`src/rtl/word_sync_if.sv`:
```
// Symbol-side bus of the word-synchronisation controller: comma-detect inputs and alignment/status outputs.
// Optional statistics signals exist only when WORD_SYNC_STATS_EN is defined.
interface word_sync_if;
    logic       in_valid;
    logic       comma;
    logic [3:0] offset;
    logic       code_err;
    logic [3:0] align_offset;
    logic       realign;
    logic       sync_ok;
    logic [1:0] sync_state;
`ifdef WORD_SYNC_STATS_EN
    logic        stats_clr;
    logic [15:0] loss_events;
    logic [15:0] realign_events;
`endif

    modport master (
        output in_valid, comma, offset, code_err,
`ifdef WORD_SYNC_STATS_EN
        output stats_clr,
        input  loss_events, realign_events,
`endif
        input  align_offset, realign, sync_ok, sync_state
    );

    modport slave (
        input  in_valid, comma, offset, code_err,
`ifdef WORD_SYNC_STATS_EN
        input  stats_clr,
        output loss_events, realign_events,
`endif
        output align_offset, realign, sync_ok, sync_state
    );
endinterface

```
`src/rtl/word_sync_ctrl.sv`:
```
// Receive word-boundary synchronisation FSM: debounced comma acquisition, error hysteresis while synced.
// Define WORD_SYNC_STATS_EN to add saturating loss/realign event counters with a synchronous clear.
//
// state     | meaning
// ----------+------------------------------------------------------------
// ST_LOSS   | no sync; first valid comma sets candidate offset
// ST_ACQ    | counting consecutive commas at the candidate offset
// ST_SYNCED | boundary frozen; bad/good symbol hysteresis decides loss
module word_sync_ctrl #(
    parameter int ACQ_COUNT    = 3,
    parameter int BAD_LIMIT    = 4,
    parameter int GOOD_RECOVER = 4
) (
    input  logic         clk,
    input  logic         reset_n,
    word_sync_if.slave   bus
);
    typedef enum logic [1:0] {
        ST_LOSS   = 2'd0,
        ST_ACQ    = 2'd1,
        ST_SYNCED = 2'd2
    } state_t;

    localparam logic [3:0] ACQ_L  = 4'(ACQ_COUNT);
    localparam logic [3:0] BAD_L  = 4'(BAD_LIMIT);
    localparam logic [3:0] GOOD_L = 4'(GOOD_RECOVER);

    state_t     state_q, state_d;
    logic [3:0] cand_q, cand_d;
    logic [3:0] acq_cnt_q, acq_cnt_d;
    logic [3:0] bad_cnt_q, bad_cnt_d;
    logic [3:0] good_cnt_q, good_cnt_d;
    logic [3:0] align_q, align_d;
    logic       realign_q, realign_d;
    logic       sync_ok_q, sync_ok_d;

    logic       comma_ok;
    logic       bad_sym;
    logic [3:0] acq_inc, bad_inc, good_inc;

    function automatic logic [3:0] sat_inc(input logic [3:0] v);
        return (v == 4'hF) ? v : v + 4'd1;
    endfunction

    // Offsets 10..15 cannot be a real 10-bit boundary, so they count as no comma.
    assign comma_ok = bus.comma && (bus.offset <= 4'd9);
    assign bad_sym  = bus.code_err || (comma_ok && (bus.offset != align_q));
    assign acq_inc  = sat_inc(acq_cnt_q);
    assign bad_inc  = sat_inc(bad_cnt_q);
    assign good_inc = sat_inc(good_cnt_q);

    always_comb begin
        state_d    = state_q;
        cand_d     = cand_q;
        acq_cnt_d  = acq_cnt_q;
        bad_cnt_d  = bad_cnt_q;
        good_cnt_d = good_cnt_q;
        align_d    = align_q;
        realign_d  = 1'b0;
        if (bus.in_valid) begin
            case (state_q)
                ST_LOSS: begin
                    if (comma_ok) begin
                        cand_d    = bus.offset;
                        acq_cnt_d = 4'd1;
                        state_d   = ST_ACQ;
                        if (bus.offset != align_q) begin
                            align_d   = bus.offset;
                            realign_d = 1'b1;
                        end
                    end
                end
                ST_ACQ: begin
                    if (comma_ok) begin
                        if (bus.offset == cand_q) begin
                            if (acq_inc == ACQ_L) begin
                                state_d    = ST_SYNCED;
                                acq_cnt_d  = 4'd0;
                                bad_cnt_d  = 4'd0;
                                good_cnt_d = 4'd0;
                            end else begin
                                acq_cnt_d = acq_inc;
                            end
                        end else begin
                            cand_d    = bus.offset;
                            acq_cnt_d = 4'd1;
                            if (bus.offset != align_q) begin
                                align_d   = bus.offset;
                                realign_d = 1'b1;
                            end
                        end
                    end else if (bus.code_err) begin
                        state_d   = ST_LOSS;
                        acq_cnt_d = 4'd0;
                    end
                end
                ST_SYNCED: begin
                    if (bad_sym) begin
                        good_cnt_d = 4'd0;
                        if (bad_inc == BAD_L) begin
                            state_d   = ST_LOSS;
                            bad_cnt_d = 4'd0;
                            acq_cnt_d = 4'd0;
                        end else begin
                            bad_cnt_d = bad_inc;
                        end
                    end else if (good_inc == GOOD_L) begin
                        good_cnt_d = 4'd0;
                        if (bad_cnt_q != 4'd0) begin
                            bad_cnt_d = bad_cnt_q - 4'd1;
                        end
                    end else begin
                        good_cnt_d = good_inc;
                    end
                end
                default: state_d = ST_LOSS;
            endcase
        end
        sync_ok_d = (state_d == ST_SYNCED);
    end

    always_ff @(posedge clk or negedge reset_n) begin
        if (!reset_n) begin
            state_q    <= ST_LOSS;
            cand_q     <= 4'd0;
            acq_cnt_q  <= 4'd0;
            bad_cnt_q  <= 4'd0;
            good_cnt_q <= 4'd0;
            align_q    <= 4'd0;
            realign_q  <= 1'b0;
            sync_ok_q  <= 1'b0;
        end else begin
            state_q    <= state_d;
            cand_q     <= cand_d;
            acq_cnt_q  <= acq_cnt_d;
            bad_cnt_q  <= bad_cnt_d;
            good_cnt_q <= good_cnt_d;
            align_q    <= align_d;
            realign_q  <= realign_d;
            sync_ok_q  <= sync_ok_d;
        end
    end

    assign bus.align_offset = align_q;
    assign bus.realign      = realign_q;
    assign bus.sync_ok      = sync_ok_q;
    assign bus.sync_state   = state_q;

`ifdef WORD_SYNC_STATS_EN
    logic [15:0] loss_ev_q, loss_ev_d;
    logic [15:0] realign_ev_q, realign_ev_d;
    logic        loss_inc;

    assign loss_inc = (state_q == ST_SYNCED) && (state_d == ST_LOSS);

    // Clear has priority over a coincident increment.
    always_comb begin
        loss_ev_d    = loss_ev_q;
        realign_ev_d = realign_ev_q;
        if (bus.stats_clr) begin
            loss_ev_d    = 16'd0;
            realign_ev_d = 16'd0;
        end else begin
            if (loss_inc && (loss_ev_q != 16'hFFFF)) begin
                loss_ev_d = loss_ev_q + 16'd1;
            end
            if (realign_d && (realign_ev_q != 16'hFFFF)) begin
                realign_ev_d = realign_ev_q + 16'd1;
            end
        end
    end

    always_ff @(posedge clk or negedge reset_n) begin
        if (!reset_n) begin
            loss_ev_q    <= 16'd0;
            realign_ev_q <= 16'd0;
        end else begin
            loss_ev_q    <= loss_ev_d;
            realign_ev_q <= realign_ev_d;
        end
    end

    assign bus.loss_events    = loss_ev_q;
    assign bus.realign_events = realign_ev_q;
`endif
endmodule
```
`src/flat_wrapper.sv`:
```
// flat-port wrapper written by rule: the top's interface ports become plain ports
module word_sync_ctrl_flat 
#(
    parameter int ACQ_COUNT    = 3,
    parameter int BAD_LIMIT    = 4,
    parameter int GOOD_RECOVER = 4
)
  (clk, reset_n, bus_in_valid, bus_comma, bus_offset, bus_code_err, bus_align_offset, bus_realign, bus_sync_ok, bus_sync_state);
  word_sync_if bus_i ();
  input  logic clk;
  input  logic reset_n;
  input wire logic [$bits(bus_i.in_valid)-1:0] bus_in_valid;
  input wire logic [$bits(bus_i.comma)-1:0] bus_comma;
  input wire logic [$bits(bus_i.offset)-1:0] bus_offset;
  input wire logic [$bits(bus_i.code_err)-1:0] bus_code_err;
  output wire logic [$bits(bus_i.align_offset)-1:0] bus_align_offset;
  output wire logic [$bits(bus_i.realign)-1:0] bus_realign;
  output wire logic [$bits(bus_i.sync_ok)-1:0] bus_sync_ok;
  output wire logic [$bits(bus_i.sync_state)-1:0] bus_sync_state;
  assign bus_i.in_valid = bus_in_valid;
  assign bus_i.comma = bus_comma;
  assign bus_i.offset = bus_offset;
  assign bus_i.code_err = bus_code_err;
  assign bus_align_offset = bus_i.align_offset;
  assign bus_realign = bus_i.realign;
  assign bus_sync_ok = bus_i.sync_ok;
  assign bus_sync_state = bus_i.sync_state;
  word_sync_ctrl #(.ACQ_COUNT(ACQ_COUNT), .BAD_LIMIT(BAD_LIMIT), .GOOD_RECOVER(GOOD_RECOVER)) u_core (.clk(clk), .reset_n(reset_n), .bus(bus_i));
endmodule
```
`config.mk`:
```
export PLATFORM = ihp-sg13g2
export DESIGN_NAME = word_sync_ctrl_flat
export DESIGN_NICKNAME = d
export VERILOG_FILES = /design/src/rtl/word_sync_if.sv /design/src/rtl/word_sync_ctrl.sv /design/src/flat_wrapper.sv
export SDC_FILE = /design/constraint.sdc
export NUM_CORES = 1
export LEC_CHECK = 0
export BUFFER_PORTS_ARGS = -buffer_cell sg13g2_buf_2
export CAP_MARGIN = 20
export CORE_MARGIN = 20
export CORE_UTILIZATION = 25
export CTS_BUF_LIST = sg13g2_buf_8
export CTS_CLUSTER_SIZE = 7
export DETAILED_ROUTE_END_ITERATION = 16
export PLACE_DENSITY_LB_ADDON = 0.15
export SETUP_SLACK_MARGIN = 0.5
export SLEW_MARGIN = 20
export SYNTH_ARGS = -nofsm -noshare
export SYNTH_HDL_FRONTEND = slang
export SYNTH_SLANG_ARGS = --single-unit
```
`constraint.sdc`:
```
create_clock -name clk -period 3.03 [get_ports clk]
set_input_delay 0.303 -clock clk [delete_from_list [all_inputs] [get_ports clk]]
set_output_delay 0.303 -clock clk [all_outputs]
set_load 0.01 [all_outputs]
```
### Word level (Yosys, flattened, before mapping)

Index checks and enable logic that the tools add are counted.

| cells by class | value |
|---|---|
| $add $sub $neg | 4 |
| eq/ne operators | 21 |
| muxes and demuxes | 46 |
| reduce and logical (&&, ||, !) cells | 12 |
| magnitude comparators | 1 |

Operators by type and width:

| cell | count |
|---|---|
| $mux W4 | 26 |
| $pmux W4 S2 | 4 |
| $mux W2 | 8 |
| $add A4 B1 Y4 const B | 3 |
| $eq A4 B4 Y1 const B | 3 |
| $ne A2 B1 Y1 const B | 6 |
| $pmux W4 S3 | 1 |
| $reduce_and A5 Y1 | 2 |
| $eq A4 B3 Y1 const B | 2 |
| $reduce_and A7 Y1 | 1 |
| $ne A3 B1 Y1 const B | 2 |
| $pmux W2 S3 | 1 |
| $reduce_and A6 Y1 | 1 |
| $mux W1 | 5 |
| $eq A2 B2 Y1 const B | 2 |
| $eq A4 B2 Y1 const B | 1 |
| $eq A4 B4 Y1 | 1 |
| $le A4 B4 Y1 const B | 1 |
| $ne A4 B4 Y1 | 1 |
| $reduce_bool A2 Y1 | 2 |
| $reduce_bool A4 Y1 | 1 |
| $sub A4 B1 Y4 const B | 1 |
| $ne A3 B2 Y1 const B | 1 |
| $reduce_bool A3 Y1 | 1 |
| other kinds (6) | 7 |

| word-level totals | value |
|---|---|
| flip-flop bits (word level) | 24 |
| output and inout bits | 8 |
| input port bits | 9 |

### Longest topological paths before layout

Gate-level depths: netlist of run 1.

| depth | value |
|---|---|
| depth in word-level cells | 9 |
| gate-level depth with buffers | 8 |

### Least setup slack after synthesis of run 1

Ideal clock, no wire load.

| path | value |
|---|---|
| kind | in2reg |
| from | input port bus_offset[3] |
| to | register u_core.bad_cnt_q[1] |
| path slack | 1635 ps |
| arrival | 1256 ps |
| setup time | 139 ps |
| stages | 6 |
| buffers on the path | 0 |
| data required time | 2891 ps |
| path through | xor2_1 > nor4_2 > nand4_1 > a22oi_1 > nand2_1 > a221oi_1 |

| between the ends | value |
|---|---|
| cells in the longest elaborated chain, start to end | 6 |
| elaborated cells on any way between the ends | 13 |

RTL lines:

| item | line | source |
|---|---|---|
| start: declaration | flat_wrapper.sv:14 | `input wire logic [$bits(bus_i.offset)-1:0] bus_offset;` |
| $le A4 B4 Y1 | word_sync_ctrl.sv:46 | `assign comma_ok = bus.comma && (bus.offset <= 4'd9);` |
| $logic_and A1 B1 Y1 | word_sync_ctrl.sv:46 |  |
| $logic_and A1 B1 Y1 | word_sync_ctrl.sv:47 | `assign bad_sym = bus.code_err \|\| (comma_ok && (bus.offset != align_q));` |
| $logic_or A1 B1 Y1 | word_sync_ctrl.sv:47 |  |
| $ne A3 B1 Y1 (no source line) / $mux W4 (equally long branches) | -- |  |
| $reduce_and A7 Y1 (no source line) / $pmux W4 S2 (equally long branches) | -- |  |
| end signal: assignment | word_sync_ctrl.sv:136 | `bad_cnt_q <= bad_cnt_d;` |
| end: declaration | word_sync_ctrl.sv:31 | `logic [3:0] bad_cnt_q, bad_cnt_d;` |

Parallel ways exist; a longest one is shown, timed or not.
A chain may end at the register's enable or synchronous reset.

### Worst setup path after layout of run 1

Same ends and word-level chain as after synthesis.

==> summary.md, run 1 <==
| Metric | Value |
|---|---|
| Outcome | completed |
| I/O pin count | 17 |
| Hold Fails Final Rpt | 0 |
| R2R depth | 6 |
| R2r setup slk | ~1.4 ns |
| CTS tree | built |
| Die area | 20530 sq um |
| Predominant post-synthesis flop cell | dfrbpq_1 |
| Clock transition at the registers of the reported paths | 0.03 ns |
| Worst skew pair latency | 0.14 ns |
| Slew Limit Fails | 0 |
| #FFs+latches synth | 24 |
| CTS-repair resized insts | 0 |
| GP Congestion | 0.4712 |
| FILL cells | 710 |
| P&R area growth vs syn | 10.34% |
| Chip height | approximately 140 um |
| Synth top area share | 0.4409 |
| Avg Cell Area, Syn | 15.51 sq um |
| Critical path data arrival time | around 1.6 ns |
| Post-Syn Area | 2667 sq um |
| DR vias/cell | 6.622 |
| Synthesized Nets | 181 |
| CP startpoint kind | primary input |
| Residual DRC count | 0 |
| Crit Path Max Fanout | 6 |
| FP Rows | 26 |
| Min-delay worst type | register to register |
| Post-Place Setup Slack | approximately 1.3 ns |
| Largest net degree at the start of global routing | 9 |
| Max Clk Rate | 631.9 MHz |
| Final setup viols | 0 |
| TNS Setup | 0 ns |
| Synth area leader | dfrbpq_1 |
| Setup Crit Path Kind | primary input to register |
| 1st-pass router iterations | 4 |
| CP Capture Type | register |
| Post-route antenna net violation count | 0 |
| Max-fanout violation count | 0 |
| TritonCTS Buffers | 5 |
| GRT overflow | 0 |
| Vias in the first global route | 1374 |
| Yosys cell types | 28 |
| Min setup slack post-route | 1.448 ns |
| Tmin final | roughly 1.6 ns |
| Sequential-to-total area share from yosys stat | 0.4409 |
| Post-Synthesis Cells | 172 |
| Warnings from Yosys | 1 |
| Final Core Density | 0.2915 |
| Hold Path Depth | 2 |
| Initial antenna violation count | 0 |
| Slew headroom | 0.8242 |
| Max-cap viol count | 0 |
| IO Port Bufs | 16 |
| Max Buffers Root-to-Sink | 2 |
| Post-CTS setup buffer count | 0 |
| Critical Path RT | 3.03 ns |
| Leakage power total | 453.2 nW |
| Wirelength per Cell | 25.09 um |
| Tcrit/Tclk final | 0.5223 |
| Layout cell share with drive strength beyond 1 | 0.1224 |
| Detailed placement HPWL | 3857 um |
| Ant diodes | 0 |
| Detailed Route WL | a little under 5000 um |
| Initial Util | 0.2642 |
| Initial DRC Count | 26 |
| H-tree depth | 2 |
| CTS root buf | buf_8 |
| PwrDens | 409.2 nW/um^2 |
| # hold bufs at CTS | 0 |
| RSZ-0062 raised after global routing | false |
| CORE AREA | between 10000 and 15000 sq um |
| Clock skew | 0.002835 ns |
| Synth area leaders | dfrbpq_1, mux2_1, nand2_1, a21oi_1, o21ai_1 |
| Worst Tran Pin Value | 0.4409 ns |
| Tot GR Track Use | 0.03499 |
| Peak supply drop | roughly 7.8 mV |
| Total clock sinks | 24 |
| Chip Width | 143.3 um |
| # nets final | slightly above 200 |
| Vias post-DR | 1298 |
| Number of tapcells | 0 |
| Global-route wire length before repair | a little under 8000 um |
## registers in the layout, indices dropped and copies added (netlist names)
name	flops
u_core.bus.align_offset	4
u_core.bad_cnt_q	4
u_core.cand_q	4
u_core.bus.sync_ok	1
u_core.acq_cnt_q	4
u_core.bus.realign	1
u_core.bus.sync_state	2
u_core.good_cnt_q	4
## cell families (layout without fill, tap and decap cells)
| logic type | Yosys count | in the layout | synth area share |
|---|---|---|---|
| flip-flops | 24 | 24 | 0.4409 |
| AO/OA/AOI/OAI | 46 | 46 | 0.1802 |
| multiplexers | 11 | 11 | 0.07484 |
| AND/OR/NAND/NOR | 62 | 62 | 0.2102 |
| XOR/XNOR | 8 | 8 | 0.04354 |
| buffers and inverters | 21 | 45 | 0.05035 |
## path summary, 6_finish.rpt
path	from	endpoint
max in group asynchronous	reset_n	u_core.bus.sync_ok
min in group asynchronous	reset_n	u_core.acq_cnt_q[2]
worst min-delay path	u_core.good_cnt_q[1]	u_core.good_cnt_q[1]
worst min register to register	u_core.good_cnt_q[1]	u_core.good_cnt_q[1]
worst max register to register	u_core.acq_cnt_q[1]	u_core.bad_cnt_q[1]
worst max-delay path	bus_offset[3]	u_core.bad_cnt_q[1]
## stage by stage
stage / instance area [sq um] / total power (W) / instances / hold slack [ns]
after floorplan: 2667 / 0.0008998 / 172 / 0.2713
after global placement: 2825 / 0.001020 / 191 / 0.2825
after detailed placement: 2825 / 0.001014 / 191 / 0.2914
after CTS: 2943 / 0.001216 / 196 / 0.3010
after global routing: 2943 / 0.001277 / 196 / 0.3408
final: 2943 / 0.001204 / 196 / 0.3041
## critical path, cell delays in order
cell,delay (ns)
buf_2,0.09
xor2_1,0.12
nor4_2,0.30
nand4_1,0.25
a22oi_1,0.25
nand2_1,0.12
a221oi_1,0.16
## power by group
part,internal (W),switching [W]
Sequential,0.000583,0.0000619
Combinational,0.000165,0.000196
Clock,0.000122,0.0000762
Total,0.000870,0.000334
## routing by layer
metal   up-vias  track usage  wire length, um
Metal1      675            -                -
Metal2      606      0.08508             2588
Metal3       17      0.05794             2275
Metal4        0            0               54
Metal5        -            0                0
## cells in the mapped netlist, types with 5 or more instances
cell type   n
dfrbpq_1   24
nand2_1    20
inv_1      15
a21oi_1    14
o21ai_1    14
mux2_1     11
nand3_1     8
a22oi_1     7
and2_1      6
a21o_1      5
nand2b_1    5
nand4_1     5
## cells in the final DEF (no fill, tap or decap), types with 4 or more instances in the layout
cell	Yosys	routed
mux2_1	11	11
nand2_1	20	20
buf_8	0	5
xor2_1	4	4
and2_1	6	6
nand3_1	8	8
nand2b_1	5	5
o21ai_1	14	14
buf_1	4	9
inv_1	15	15
a22oi_1	7	7
xnor2_1	4	4
nand4_1	5	5
a221oi_1	4	4
dfrbpq_1	24	24
a21oi_1	14	14
buf_2	1	16
a21o_1	5	5
## final cells by class
cell class,count,area [sq um],area share
Timing Repair Buffer,25,210.5,0.07152
Sequential cell,24,1176,0.3995
Multi-Input combinational cell,127,1357,0.4612
Inverter,15,81.65,0.02774
Clock buffer,5,117.9,0.04007
Power figures use the tool's default switching activity.
==> inputs of run 2 (changes only) <==
- clock period: 3.03 -> 1.5 ns (I/O delays scaled with it)
==> run 2 against run 1 <==
Net effect: setup slack got worse by 1.2 ns; non-clock buffer count rose by 30; critical path type is now register to register; total power rose by 120%; largest cell class unchanged.
==> summary.md, run 2 (synthesis gave the netlist of run 1 again) <==
| Metric | Value |
|---|---|
| Outcome | completed |
| P&R area growth vs syn | 26.87% |
| Initial Util | 0.2642 (unchanged) |
| Layout cell share with drive strength beyond 1 | 0.2743 (+0.1519) |
| Post-route antenna net violation count | 0 (unchanged) |
| Initial DRC Count | 57 (+120%) |
| TritonCTS Buffers | 5 (unchanged) |
| I/O pin count | 17 (unchanged) |
| Tot GR Track Use | 0.03665 (+0.001654) |
| Max Buffers Root-to-Sink | 2 (unchanged) |
| H-tree depth | 2 (unchanged) |
| Commonest non-fill, non-tap cells in the layout | buf_1, buf_2, nand2_1 |
| Detailed placement HPWL | 4037 um (+4.6%) |
| Critical path data arrival time | 1.32 ns (-0.26 ns) |
| Worst skew pair latency | 0.14 ns (about the same) |
| # hold bufs at CTS | 0 (unchanged) |
| Die area | 20530 sq um (unchanged) |
| Peak supply drop | 5.626 mV (-27%) |
| 1st-pass router iterations | 4 (unchanged) |
| Hold Fails Final Rpt | 0 (unchanged) |
| TNS Setup | 0 ns (unchanged) |
| Max-cap viol count | 0 (unchanged) |
| Leakage power total | 433.7 nW (-4.3%) |
| Chip height | 143.3 um (unchanged) |
| Post-route cell area | 3384 sq um (+15%) |
| Crit Path Max Fanout | 5 (-1) |
| Tcrit/Tclk final | 0.8586 |
| Global-route wire length before repair | 8352 um (+5.1%) |
| CTS root buf | buf_8 |
| Critical Path RT | 1.53 ns (-1.50 ns) |
| GP Congestion | 0.4648 (-1.4%) |
| Slew Limit Fails | 0 (unchanged) |
| Detailed Route WL | 5438 um (+11%) |
| CP bufs+invs | 2 (+1) |
| Tmin final | 1.288 ns |
| Max-fanout violation count | 0 (unchanged) |
| Vias post-DR | 1378 (+6.2%) |
| DR vias/cell | 6.097 (-7.9%) |
| # nets final | 237 (+14%) |
| Clock skew | 0.002832 ns (-0.000003300 ns) |
| IO Port Bufs | 16 (unchanged) |
| Crit path max-delay family | simple AND/OR/NAND/NOR gates |
| PwrDens | 774.9 nW/um^2 (+89%) |
| Max stage delay on crit path | 0.22 ns (-0.08 ns) |
| Residual DRC count | 0 (unchanged) |
| Total clock sinks | 24 (unchanged) |
| Max Clk Rate | around 780 MHz |
| Clock transition at the registers of the reported paths | 0.03 ns (about the same) |
| Worst Tran Pin Value | 0.2417 ns (-0.1993 ns) |
| Slowest CP cell | nand4_1 |
| CP startpoint kind | register |
| FP Rows | 26 (unchanged) |
| Sequential cell area | 1192 sq um (+1.4%) |
| FILL cells | 679 (-4.4%) |
| Ant diodes | 0 (unchanged) |
| Worst path cell trace | inv_2, nor4_2, nand4_1, a22oi_1, buf_1, o21ai_1, a21o_1 |
| Footprint of the multi-input gates | 1426 sq um (+5.1%) |
| CTS tree | built |
| Vias in the first global route | 1382 (+0.58%) |
| Largest net degree at the start of global routing | 9 (unchanged) |
| CP Capture Type | register |
| Number of tapcells | 0 (unchanged) |
| DP Area | 2919 sq um (+3.3%) |
| Setup Crit Path Kind | register to register |
| Min-delay worst type | primary input to register |
| CORE AREA | 10100 sq um (unchanged) |
| Most common cell after layout, fill and taps aside | buf_1 |
| GRT overflow | 0 (unchanged) |
| RSZ-0062 raised after global routing | true |
| Chip Width | 143.3 um (unchanged) |
| Slew headroom | 0.9036 (+0.07947) |
| Final setup viols | 0 (unchanged) |
| Initial antenna violation count | 0 (unchanged) |
| Wirelength per Cell | 24.06 um (-4.1%) |
-- run 2: cell count changes in the layout (fill, tap and decap cells not counted), sizes merged --
cell,previous run,this run
buf,30,60
-- run 2: power by group --
part           total [W]  switching, W  internal, W
sequential       0.00132      0.000120      0.00120
clock           0.000403      0.000156     0.000246
combinational   0.000902      0.000463     0.000439
-- run 2: through the flow --
step	setup WS (ns)	hold WS (ns)	instances	utilization	total power [W]
2_1_floorplan	0.2596	0.2470	172	-	0.001824
3_3_place_gp	0.1058	0.2853	200	0.2892	0.002080
3_5_place_dp	0.06806	0.2988	200	0.2892	0.002090
4_1_cts	0.2467	0.2287	221	0.3201	0.002586
5_1_grt	0.1472	0.2062	226	0.3352	0.002766
6_report	0.2121	0.2141	226	0.3352	0.002622
-- run 2: path summary, 6_finish.rpt --
path,slack [ns],endpoint,depth (start not counted),from
setup / recovery,0.21,u_core.bad_cnt_q[3],7,u_core.acq_cnt_q[1]
max in group asynchronous,0.94,u_core.bus.realign,2,reset_n
setup reg to reg,0.21,u_core.bad_cnt_q[3],7,u_core.acq_cnt_q[1]
min in group asynchronous,0.26,u_core.bad_cnt_q[3],1,reset_n
hold / removal,0.21,u_core.cand_q[2],2,bus_offset[2]
hold reg to reg,0.30,u_core.good_cnt_q[1],2,u_core.good_cnt_q[1]
-- run 2: area by class of cell --
cell class                 instances  share of cell area
sequential                        24              0.3523
inverter                          15             0.02466
multi-input combinational        127              0.4214
clock buffer                       5             0.03485
timing repair buffer              55              0.1668
-- run 2: worst reg2reg max path, stage by stage (launching register included) --
cell	delay [ns]
dfrbpq_2	0.21
inv_2	0.06
nor4_2	0.20
nand4_1	0.22
a22oi_1	0.20
buf_1	0.11
o21ai_1	0.06
a21o_1	0.11
-- run 2: layer usage --
layer   track usage  vias to the layer above  wire [um]
Metal1            -                      741          -
Metal4            0                        0        102
Metal3      0.05724                       20       2298
Metal2      0.09361                      617       3037
Metal5            0                        -          0
-- run 2: what timing repair did --
item / 4_1_cts / 5_1_grt
pin swaps: 14 / 16
setup endpoints to repair: 23 / 24
setup buffers: 16 / 5
resized for setup: 22 / 20
hold endpoints to repair: 0 / 0
==> inputs of run 3 (changes only) <==
- SETUP_SLACK_MARGIN: 0.5 -> 0.05
- clock period: 1.5 -> 1.25 ns (I/O delays scaled with it)
==> run 3 against run 2 <==
Net effect: the flow now finishes with violations (negative setup slack); count of clock-buffer cells in the layout unchanged; final cell count up 6.6%; setup slack worse by 0.27 ns; highest routed layer unchanged; register-to-register slack lost 0.27 ns; critical path type unchanged; total power grew 24%; sequential share of layout area fell by 0.89 points; global-route usage up 0.38 points.
==> summary.md, run 3 (synthesis gave the netlist of run 1 again) <==
| Metric | Value |
|---|---|
| IO Port Bufs | 16 (unchanged) |
| Initial Util | 0.2642 (unchanged) |
| Crit path max-delay family | simple AND/OR/NAND/NOR gates |
| R2R depth | 7 (unchanged) |
| Hold Fails Final Rpt | 0 (unchanged) |
| R2r setup slk | -0.06 ns (-0.27 ns) |
| Max Clk Rate | 764.6 MHz (-1.5%) |
| Crit path depth | 7 (unchanged) |
| Final setup viols | 5 (+5) |
| Max-cap viol count | 0 (unchanged) |
| PwrDens | 941.4 nW/um^2 (+21%) |
| Worst skew pair latency | 0.14 ns (about the same) |
| # nets final | 252 (+6.3%) |
| Largest net degree at the start of global routing | 9 (unchanged) |
| Max stage delay on crit path | 0.22 ns (about the same) |
| GRT overflow | 0 (unchanged) |
| RSZ-0062 raised after global routing | true |
| I/O pin count | 17 (unchanged) |
| CORE AREA | 10100 sq um (unchanged) |
| Detailed placement HPWL | 4529 um (+12%) |
| Placed cells | 229 (+14%) |
| Initial DRC Count | 108 (+89%) |
| Setup Crit Path Kind | register to register |
| Global-route wire length before repair | 9223 um (+10%) |
| Vias post-DR | 1453 (+5.4%) |
| Max-fanout violation count | 0 (unchanged) |
| Initial antenna violation count | 0 (unchanged) |
| Clock skew | 0.003611 ns (+0.0007787 ns) |
| Detailed Route WL | 5852 um (+7.6%) |
| DP Area | 3175 sq um (+8.8%) |
| Commonest non-fill, non-tap cells in the layout | buf_1, buf_2, dfrbpq_1 |
| Critical Path RT | 1.28 ns (-0.25 ns) |
| Die area | 20530 sq um (unchanged) |
| Slew headroom | 0.8988 (-0.004791) |
| TritonCTS Buffers | 5 (unchanged) |
| DR vias/cell | 6.029 (-1.1%) |
| Tcrit/Tclk final | 1.046 (+0.1877) |
| FP Rows | 26 (unchanged) |
| Vias in the first global route | 1542 (+12%) |
| CTS tree | built |
| Hold Path Depth | 2 (unchanged) |
| Post-route cell area | 3446 sq um (+1.8%) |
| Crit Path Max Fanout | 3 (-2) |
| Peak supply drop | 11.64 mV (+110%) |
| H-tree depth | 2 (unchanged) |
| Clock transition at the registers of the reported paths | 0.03 ns (about the same) |
| Min-delay worst type | primary input to register |
| CP bufs+invs | 1 (-1) |
| Tmin final | 1.308 ns (+0.01997 ns) |
| Chip Width | 143.3 um (unchanged) |
| Layout cell share with drive strength beyond 1 | 0.2199 (-0.05442) |
| Chip height | 143.3 um (unchanged) |
| Outcome | finished, violations left |
| 1st-pass router iterations | 4 (unchanged) |
| Min setup slack post-route | -0.05792 ns (-0.2700 ns) |
| Post-route antenna net violation count | 0 (unchanged) |
| Pwr Total | 0.003244 W (+24%) |
| Ant diodes | 0 (unchanged) |
| Critical path data arrival time | 1.34 ns (+0.02 ns) |
| Max Buffers Root-to-Sink | 2 (unchanged) |
| Residual DRC count | 0 (unchanged) |
| Worst path cell trace | xor2_1, nor4_2, nand4_1, a22oi_1, buf_2, o21ai_1, a21o_1 |
| Most common cell after layout, fill and taps aside | buf_1 |
| CP startpoint kind | register |
| Failing checks | negative setup slack |
| Total clock sinks | 24 (unchanged) |
| Tot GR Track Use | 0.04046 (+0.003810) |
| P&R area growth vs syn | 29.18% |
| Leakage power total | 428.9 nW (-1.1%) |
| Slowest CP cell | nand4_1 |
| CTS root buf | buf_8 |
| Finished Layout Cells | 241 (+6.6%) |
| GP Congestion | 0.4780 (+2.8%) |
| Worst Tran Pin Value | 0.2537 ns (+0.01201 ns) |
| Number of tapcells | 0 (unchanged) |
| Slew Limit Fails | 0 (unchanged) |
| Wirelength per Cell | 24.28 um (+0.92%) |
| CP Capture Type | register |
-- run 3: changes by cell type in the layout (fill, tap and decap cells not counted), moves of 2 or more --
cell,before,now
a21oi_2,8,6
dfrbpq_2,9,4
a21oi_1,8,10
buf_1,27,41
nand2_2,4,2
dfrbpq_1,15,20
nand2_1,16,18
-- run 3: metal layers --
metal / up-vias / track usage / wire length (um)
Metal5: - / 0 / 0
Metal4: 0 / 0 / 127
Metal3: 20 / 0.06270 / 2460
Metal2: 665 / 0.1040 / 3264
Metal1: 768 / - / -
-- run 3: what timing repair did --
action                                  CTS  global route
setup buffers                             1             6
gates resized for setup                   4            20
endpoints found under the setup margin   10            13
pin swaps                                 2            15
hold endpoints to repair                  0             0
hold buffers                              0             0
-- run 3: power by group --
part           internal (W)  switching [W]
combinational      0.000594       0.000625
sequential          0.00142       0.000109
clock              0.000295       0.000194
-- run 3: area by class of cell --
class | instances | area (sq um)
fillers | 687 | 6650
multi-input cells | 127 | 1410
flip-flops and latches | 24 | 1183
repair buffers | 70 | 653.2
clock buffers | 5 | 117.9
inverters | 15 | 81.65
-- run 3: stage by stage --
| step | TNS (ns) | utilization | setup slack [ns] | hold WS (ns) |
|---|---|---|---|---|
| after global placement | -0.1342 | 0.3145 | -0.07689 | 0.2874 |
| after CTS | 0 | 0.3287 | 0.03369 | 0.2155 |
| final | -0.1291 | 0.3413 | -0.05792 | 0.2216 |
| after detailed placement | -0.2163 | 0.3145 | -0.04204 | 0.3052 |
| after floorplan | 0 | - | 0.008833 | 0.2220 |
| after global routing | -0.6213 | 0.3413 | -0.1196 | 0.2296 |
-- run 3: path summary, 6_finish.rpt --
| check | startpoint | to |
|---|---|---|
| max in group asynchronous | reset_n | u_core.cand_q[1] |
| hold / removal | bus_offset[2] | u_core.bus.align_offset[2] |
| min in group asynchronous | reset_n | u_core.acq_cnt_q[1] |
| setup / recovery | u_core.cand_q[3] | u_core.bad_cnt_q[3] |
| hold reg to reg | u_core.good_cnt_q[1] | u_core.good_cnt_q[1] |
| setup reg to reg | u_core.cand_q[3] | u_core.bad_cnt_q[3] |
